**src/rtl/down_counter.sv**
```systemverilog
// Loadable N-bit down counter with IDLE/RUN/EXPIRED control FSM and cascade borrow.
// Latency: load takes effect on the next clk edge; done is registered one cycle after underflow; bout is combinational.
// Backpressure: none. enable stalls the count, and a higher cascade stage is stalled by holding its enable (a lower bout) low.
//
// Ports:
//   clk    - single clock; all state updates on its rising edge
//   reset  - asynchronous, active-high; clears count, done and state immediately
//   enable - count enable; also the cascade input fed by a lower stage's bout
//   load   - synchronous load/re-arm strobe; wins over enable
//   din    - load value (N bits)
//   qout   - current count (N bits)
//   bout   - borrow out = busy & enable & (qout == 0); the enable for the next stage up
//   busy   - high while in RUN
//   done   - one-cycle pulse in the cycle after an underflow edge
//
// Build option: define DOWN_COUNTER_RELOAD_EN for periodic operation. On underflow the
// counter reloads the last loaded value and stays in RUN, so the period is
// reload_reg+1 enabled cycles. Without it the counter is one-shot. It holds 0 and
// parks in EXPIRED until the next load, and no reload register is built.

module down_counter #(
  parameter int N = 4
) (
  input  logic         clk,
  input  logic         reset,
  input  logic         enable,
  input  logic         load,
  input  logic [N-1:0] din,
  output logic [N-1:0] qout,
  output logic         bout,
  output logic         busy,
  output logic         done
);

  typedef enum logic [1:0] {
    IDLE    = 2'd0,
    RUN     = 2'd1,
    EXPIRED = 2'd2
  } state_t;

  localparam logic [N-1:0] ONE  = {{(N-1){1'b0}}, 1'b1};
  localparam logic [N-1:0] ZERO = '0;

  state_t       state, state_n;
  logic [N-1:0] count, count_n;
  logic         done_r, done_n;
  logic         at_zero;
  logic         underflow;

`ifdef DOWN_COUNTER_RELOAD_EN
  logic [N-1:0] reload_reg, reload_n;
`endif

  assign at_zero = (count == ZERO);

  // Underflow is the enabled edge that would take the count below zero.
  // load suppresses it because a reload on the same edge replaces the count.
  assign underflow = (state == RUN) & enable & ~load & at_zero;

  // ---------------------------------------------------------------------------
  // State register
  // ---------------------------------------------------------------------------
  always_ff @(posedge clk or posedge reset) begin
    if (reset) begin
      state  <= IDLE;
      count  <= ZERO;
      done_r <= 1'b0;
    end else begin
      state  <= state_n;
      count  <= count_n;
      done_r <= done_n;
    end
  end

`ifdef DOWN_COUNTER_RELOAD_EN
  always_ff @(posedge clk or posedge reset) begin
    if (reset) begin
      reload_reg <= ZERO;
    end else begin
      reload_reg <= reload_n;
    end
  end
`endif

  // ---------------------------------------------------------------------------
  // Next-state and next-count logic
  // ---------------------------------------------------------------------------
  always_comb begin
    state_n  = state;
    count_n  = count;
    done_n   = underflow;
`ifdef DOWN_COUNTER_RELOAD_EN
    reload_n = reload_reg;
`endif

    if (load) begin
      // Load re-arms from any state, including a mid-count RUN.
      state_n  = RUN;
      count_n  = din;
`ifdef DOWN_COUNTER_RELOAD_EN
      reload_n = din;
`endif
    end else begin
      unique case (state)
        RUN: begin
          if (enable) begin
            if (!at_zero) begin
              count_n = count - ONE;
            end else begin
`ifdef DOWN_COUNTER_RELOAD_EN
              // Periodic mode: go straight back to the reload value and keep running.
              count_n = reload_reg;
              state_n = RUN;
`else
              // One-shot mode: park at zero until the next load.
              count_n = ZERO;
              state_n = EXPIRED;
`endif
            end
          end
        end
        IDLE, EXPIRED: begin
          // The count is frozen outside RUN, whatever enable does.
          count_n = count;
          state_n = state;
        end
        default: begin
          // Unreachable encoding: fall back to a safe, stopped state.
          count_n = ZERO;
          state_n = IDLE;
        end
      endcase
    end
  end

  // ---------------------------------------------------------------------------
  // Outputs
  // ---------------------------------------------------------------------------
  assign qout = count;
  assign busy = (state == RUN);
  assign done = done_r;

  // The borrow is deliberately not gated by load. A higher stage sees the same
  // borrow whether or not this stage is being re-armed on that edge.
  assign bout = busy & enable & at_zero;

endmodule

```
**config.mk**
```make
export PLATFORM = asap7
export DESIGN_NAME = down_counter
export DESIGN_NICKNAME = d
export VERILOG_FILES = /design/src/rtl/down_counter.sv
export SDC_FILE = /design/constraint.sdc
export NUM_CORES = 1
export LEC_CHECK = 0
export ABC_AREA = 1
export BUFFER_PORTS_ARGS = -buffer_cell BUFx2_ASAP7_75t_R
export CAP_MARGIN = 15
export CORE_ASPECT_RATIO = 0.7
export CORE_UTILIZATION = 30
export CORNER = WC
export CTS_BUF_LIST = BUFx16f_ASAP7_75t_R
export DETAILED_ROUTE_END_ITERATION = 12
export GPL_TIMING_DRIVEN = 0
export PLACE_DENSITY = 0.53
export SLEW_MARGIN = 10
export SYNTH_ARGS = -nofsm -noshare
export SYNTH_HDL_FRONTEND = slang
export SYNTH_SLANG_ARGS = --single-unit
```
**constraint.sdc**
```tcl
# times in ps, capacitances in fF
create_clock -name clk -period 810 [get_ports clk]
set_clock_uncertainty 5 [all_clocks]
set_input_delay 162 -clock clk [delete_from_list [all_inputs] [get_ports clk]]
set_output_delay 162 -clock clk [all_outputs]
set_load 10 [all_outputs]
```
==> flow_summary.ini, run 1 <==
[run_status]
status = finished clean

[place]
place_area_sq_um = 10.1
place_inst = 109
place_congestion = 0.457
dpl_worst_slack_ps = 348
hpwl_microns = 112
place.port_buffers = 13

[power_and_ir_drop]
peakVddDrop_mv = 0.950
power.density_nw_per_um2 = 4230
p_leak_nw = 109
finalPower_mw = 0.0470

[route]
drtIter0Drc = 15
wirelength_microns = 126
wl_per_cell_microns = 1.12
first_pass_iters = 2
vias = 506
wl_m3_microns = 52
ant_nets = 0
m2Wirelength_microns = 51
wl_m4_microns = 9
drcViolationCount = 0
vias_per_cell = 4.48

[worst_setup_path]
cpMaxStageDelayCell = DFFASRHQNx1
r2r_slack_ps = 512
cp_top_family = flip-flops
path_depth = 4
path_max_fanout = 4
critPathLaunch = state[1]
cp.arrival_ps = 323
r2r_end = qout[0]
required_ps = 643
criticalPathCategory = reg2out
startpoint_type = flop
cp_slowest_stage_delay_ps = 116
end_kind = output port
critPathBufInv = 2
reg2reg_depth = 4
endpoint = bout
rr_startpoint = state[1]
path_cells = INVx1, NOR2x1, AND3x1, BUFx2

[yosys]
synth_area_leaders = DFFASRHQNx1 33%, AOI21x1 10%, NAND2x1 8.7%
yosysWarnings = 1
yosys.area.top_type = DFFASRHQNx1
ys_seq_area_share_pct = 33.2
ys_ff_latch = 7
ys_types = 18
synth_adder_area_share_pct = 0
yosysTopAreaCellShare_pct = 33.2
synth_comb_area_leader = simple AND/OR/NAND/NOR gates
avgSynthCellArea_sq_um = 0.133
synthXorXnorAreaFrac_pct = 0
syn_inst = 60
syn-cell-area_sq_um = 8.00
synth-compound-area-share_pct = 19.7
synth-simple-area-share_pct = 34.4

[grt]
grt_pass1_vias = 538
grt_max_degree = 8
grt_use_total_pct = 3.59
grt_pass1_wl_microns = 228
grt_overflow = 0

[sta]
slew_headroom_pct = 70.1
setup_tns_ps = 0
drv_slew = 0
rsz0062_at_grt = no
hold_violations = 0
finalCriticalPeriod_ps = 490
setup-violations-final = 0
holdWs_ps = 112
finalWorstSetupSlack_ps = 320
period_share_pct = 60.5
tightest_slew_ps = 95.7
fmax_ghz = 2.04

[clocking]
clockRootBuffer = BUFx16f
tritoncts = done
clk_pin_slew_ps = 10
htreeDepth = 1
cts_hold_buf = 0
cts.path.max_buffers = 2
cts_buffers = 3
clock_sinks = 7
clkLatencyLatePin_ps = 47
ctsResizeCount = 0
postCtsSetupRepairBufs = 0

[layout]
nNetsFinal = 92
fin_cells = 113
fin_area_sq_um = 11.1
finalCoreUtilization_pct = 44.9
antennaDiodeCount = 0
drive_above_1_share_pct = 38.6
syn2layout_area_growth_pct = 38.6
fill_cells = 141

[floorplanning]
die_y_microns = 6.32
core_area_sq_um = 24.7
die_x_microns = 8.17
start_util_pct = 32.4
die-area_sq_um = 51.7
boundaryPins = 15
rows = 15

[min_path]
hold_class = reg2reg

[job]
cap_viol_max_count = 0
-- sequential cells by signal (all words and copies together) (netlist names) --
name and cells:
qout 4, state 2, done 1
-- how the worst min path moves through the flow --
stage               cells past startpoint  startpoint  slack (ps)       to
CTS                                     3     qout[3]         115  qout[3]
floorplan                               3     qout[3]         111  qout[1]
finish                                  3     qout[3]         112  qout[3]
detailed placement                      3     qout[3]         114  qout[3]
global route                            3     qout[3]         120  qout[3]
global placement                        3     qout[3]         116  qout[3]
-- Yosys cell counts, drive strengths merged --
cell type and number:
AND2 4, AND3 2, AOI21 7, AOI211 1, BUF 1, DFFASRHQN 7, INV 13, NAND2 11
NAND3 2, NOR2 6, OAI21 5, TIEHI 1
-- power by group --
part / switching (mW) / leakage [nW] / total [mW] / internal, mW
Sequential: 0.00106 / 15.8 / 0.00835 / 0.00728
Combinational: 0.00972 / 71.6 / 0.0139 / 0.00412
Clock: 0.00460 / 21.6 / 0.0247 / 0.0201
-- layer usage --
| layer | global-route usage (%) | share of wire, % | vias up |
|---|---|---|---|
| M3 | 5.70 | 41 | 19 |
| M7 | 0 | 0 | - |
| M1 | - | - | 220 |
| M6 | 0 | 0 | 0 |
| M4 | 2.24 | 7.1 | 12 |
| M2 | 7.31 | 40 | 255 |
| M5 | 2.85 | 9.5 | 0 |
-- layout make-up --
type                    instances  area, sq um  share of cell area, %
inverters                      13        0.714                   6.44
clock buffers                   3        0.962                   8.67
clock inverters                 1       0.0437                  0.394
well taps                      30        0.875                   7.88
multi-input cells              38         4.33                   39.0
repair buffers                 13        0.948                   8.54
tie cells                       7        0.306                   2.76
flip-flops and latches          7         2.65                   23.9
plain buffers                   1        0.262                   2.37
-- cell usage in the layout (no fill, tap or decap), drive strengths merged --
| master | instances |
|---|---|
| BUF | 17 |
| AND2 | 4 |
| NAND3 | 2 |
| DFFASRHQN | 7 |
| TIEHI | 7 |
| AND3 | 2 |
| AOI21 | 7 |
| INV | 14 |
| OAI21 | 5 |
| NAND2 | 11 |
| AOI211 | 1 |
| NOR2 | 6 |
-- cells by family (layout without fill, tap and decap cells) --
| kind of cell | count (synthesis) | in the layout |
|---|---|---|
| buffers and inverters | 14 | 31 |
| other | 1 | 7 |
| flip-flops | 7 | 7 |
| AND/OR/NAND/NOR | 25 | 25 |
| AO/OA/AOI/OAI | 13 | 13 |
-- worst register-to-register path: cells and delay by family (launching register included) --
family | cells | stage delay [ps]
AO/OA/AOI/OAI | 2 | 87
flip-flops | 1 | 116
AND/OR/NAND/NOR | 2 | 57
Power figures use the tool's default switching activity.
==> run 2, diff against run 1 <==
- ABC_AREA: 1 -> 0
- CORE_ASPECT_RATIO: 0.7 -> default
- PLACE_DENSITY: 0.53 -> 0.55
- clock period: 810 -> 470 ps (I/O delays scaled with it)
==> run 2 against run 1 <==
  * Setup slack got worse by 290 ps
  * Hold slack got worse by 49 ps
  * Cell count fell by 9.7%
  * Non-clock buffer count did not move
  * Largest cell class unchanged
  * Register-to-register slack got worse by 380 ps
  * Global-route usage rose by 0.33 points
  * Combinational power rose by 27%
  * Sequential power rose by 77%
==> flow_summary.ini, run 2 <==
[clocking]
postCtsSetupRepairBufs = 0
htreeDepth = 1
cts.path.max_buffers = 2
cts_hold_buf = 0
clk_pin_slew_ps = 10
tritoncts = done
clock_sinks = 7
cts_buffers = 3
clockRootBuffer = BUFx16f
clkLatencyLatePin_ps = 47
ctsResizeCount = 0

[floorplanning]
rows = 16
start_util_pct = 31.9
boundaryPins = 15
die_x_microns = 6.54
die-area_sq_um = 42.8
die_y_microns = 6.54
core_area_sq_um = 19.4

[route]
wl_m3_microns = 50
vias = 495
first_pass_iters = 2
ant_nets = 0
highest_layer = M5
wl_m4_microns = 9
m2Wirelength_microns = 46
vias_per_cell = 4.85
wl_per_cell_microns = 1.16
drcViolationCount = 0
wirelength_microns = 118
drtIter0Drc = 10

[layout]
finalCoreUtilization_pct = 48.2
largest_reg_flops = 4
fin_area_sq_um = 9.33
final_cell_mix = 13 x BUFx2, 10 x INVx1, 7 x DFFASRHQNx1, 7 x TIEHIx1, 5 x AO21x1
antennaDiodeCount = 0
layout_commonest_cell = BUFx2
drive_above_1_share_pct = 38.6
fin_cells = 102
nNetsFinal = 79
fill_cells = 115
syn2layout_area_growth_pct = 50.9
register_area_sq_um = 2.65
multi_input_area_sq_um = 2.89

[worst_setup_path]
path_depth = 3
cp_top_family = simple AND/OR/NAND/NOR gates
required_ps = 371
cp_slowest_stage_delay_ps = 113
end_kind = output port
endpoint = bout
r2r_slack_ps = 134
startpoint_type = flop
rr_startpoint = qout[1]
reg2reg_depth = 4
cp.arrival_ps = 343
critPathBufInv = 1
path_max_fanout = 6
r2r_end = state[1]
criticalPathCategory = reg2out
cpMaxStageDelayCell = DFFASRHQNx1
path_cells = AND4x2, AND3x1, BUFx2
critPathLaunch = qout[1]

[power_and_ir_drop]
p_leak_nw = 97.4
finalPower_mw = 0.0748
peakVddDrop_mv = 3.14
power.density_nw_per_um2 = 8020

[sta]
hold_violations = 0
setup-violations-final = 0
finalCriticalPeriod_ps = 442
period_share_pct = 94.0
slew_headroom_pct = 71.6
rsz0062_at_grt = no
tightest_slew_ps = 90.8
drv_slew = 0
setup_tns_ps = 0
fmax_ghz = 2.26

[yosys]
syn_inst = 47
yosysWarnings = 1
synth_commonest_cells = 9 x INVx1, 7 x DFFASRHQNx1, 5 x AO21x1
yosys.area.top_type = DFFASRHQNx1
ys_ff_latch = 7
ys_seq_area_share_pct = 42.9
synth.most_common_cell = INVx1
yosysTopAreaCellShare_pct = 42.9
ys_types = 19
syn-cell-area_sq_um = 6.18
synth_ff_type = DFFASRHQNx1
synth_area_leaders = DFFASRHQNx1 43%, AO21x1 7.1%, INVx1 6.4%
async_flop_share_pct = 100
avgSynthCellArea_sq_um = 0.132

[place]
place_congestion = 0.464
place.port_buffers = 13
hpwl_microns = 97.6
place_inst = 98
place_area_sq_um = 8.33

[job]
cap_viol_max_count = 0

[grt]
grt_pass1_wl_microns = 198
grt_overflow = 0
grt_max_degree = 9
grt_use_total_pct = 3.92
grt_pass1_vias = 505

[min_path]
hold_class = in2async

[run_status]
status = finished clean
run 2: changes by cell type after synthesis, sizes merged:
cell / previous run / this run
NAND2: 11 / 2
AOI21: 7 / 1
AO21: 0 / 5
AND4: 0 / 4
NOR2: 6 / 2
OAI21: 5 / 1
AO222: 0 / 2
INV: 13 / 11
NAND3: 2 / 0
AND3: 2 / 3
AO221: 0 / 1
AO32: 0 / 1
AOI211: 1 / 0
OA21: 0 / 1
run 2: through the flow:
step                hold WS [ps]  setup slack (ps)
floorplan                   83.5              87.2
global placement             116              77.5
detailed placement           116              79.8
CTS                         64.7              27.1
global route                66.2              19.7
finish                      63.4              28.1
run 2: worst min path at each step:
| stage | end | slack, ps | depth (start not counted) |
|---|---|---|---|
| after floorplan | done | 84 | 1 |
| after global placement | state[1] | 116 | 2 |
| after detailed placement | state[1] | 116 | 2 |
| after CTS | state[1] | 65 | 2 |
| after global routing | state[1] | 66 | 2 |
| final | state[1] | 63 | 2 |
run 2: cell families (layout without fill, tap and decap cells):
kind of cell | count (synthesis) | after routing | synth area share, %
compound gates | 12 | 12 | 22.4
buf+inv | 12 | 29 | 9.67
flops | 7 | 7 | 42.9
other cells | 1 | 7 | 0.708
simple gates | 15 | 15 | 24.3
run 2: routing by layer:
layer,vias to the layer above,global-route usage [%]
M4,12,1.70
M6,0,0
M7,-,0
M2,256,7.92
M5,0,3.89
M1,199,-
M3,28,6.18
run 2: area by class of cell:
type	instances	area share, %
multi-input combinational	27	30.9
sequential	7	28.4
clock buffer	3	10.3
timing repair buffer	13	10.2
tap	32	10.0
inverter	11	5.47
tie	7	3.28
buffer	1	0.938
clock inverter	1	0.469
run 2: power breakdown:
group / leakage, nW / switching, mW / internal [mW]
clock network: 21.6 / 0.00762 / 0.0346
logic: 59.6 / 0.0112 / 0.00652
registers: 16.3 / 0.00227 / 0.0125
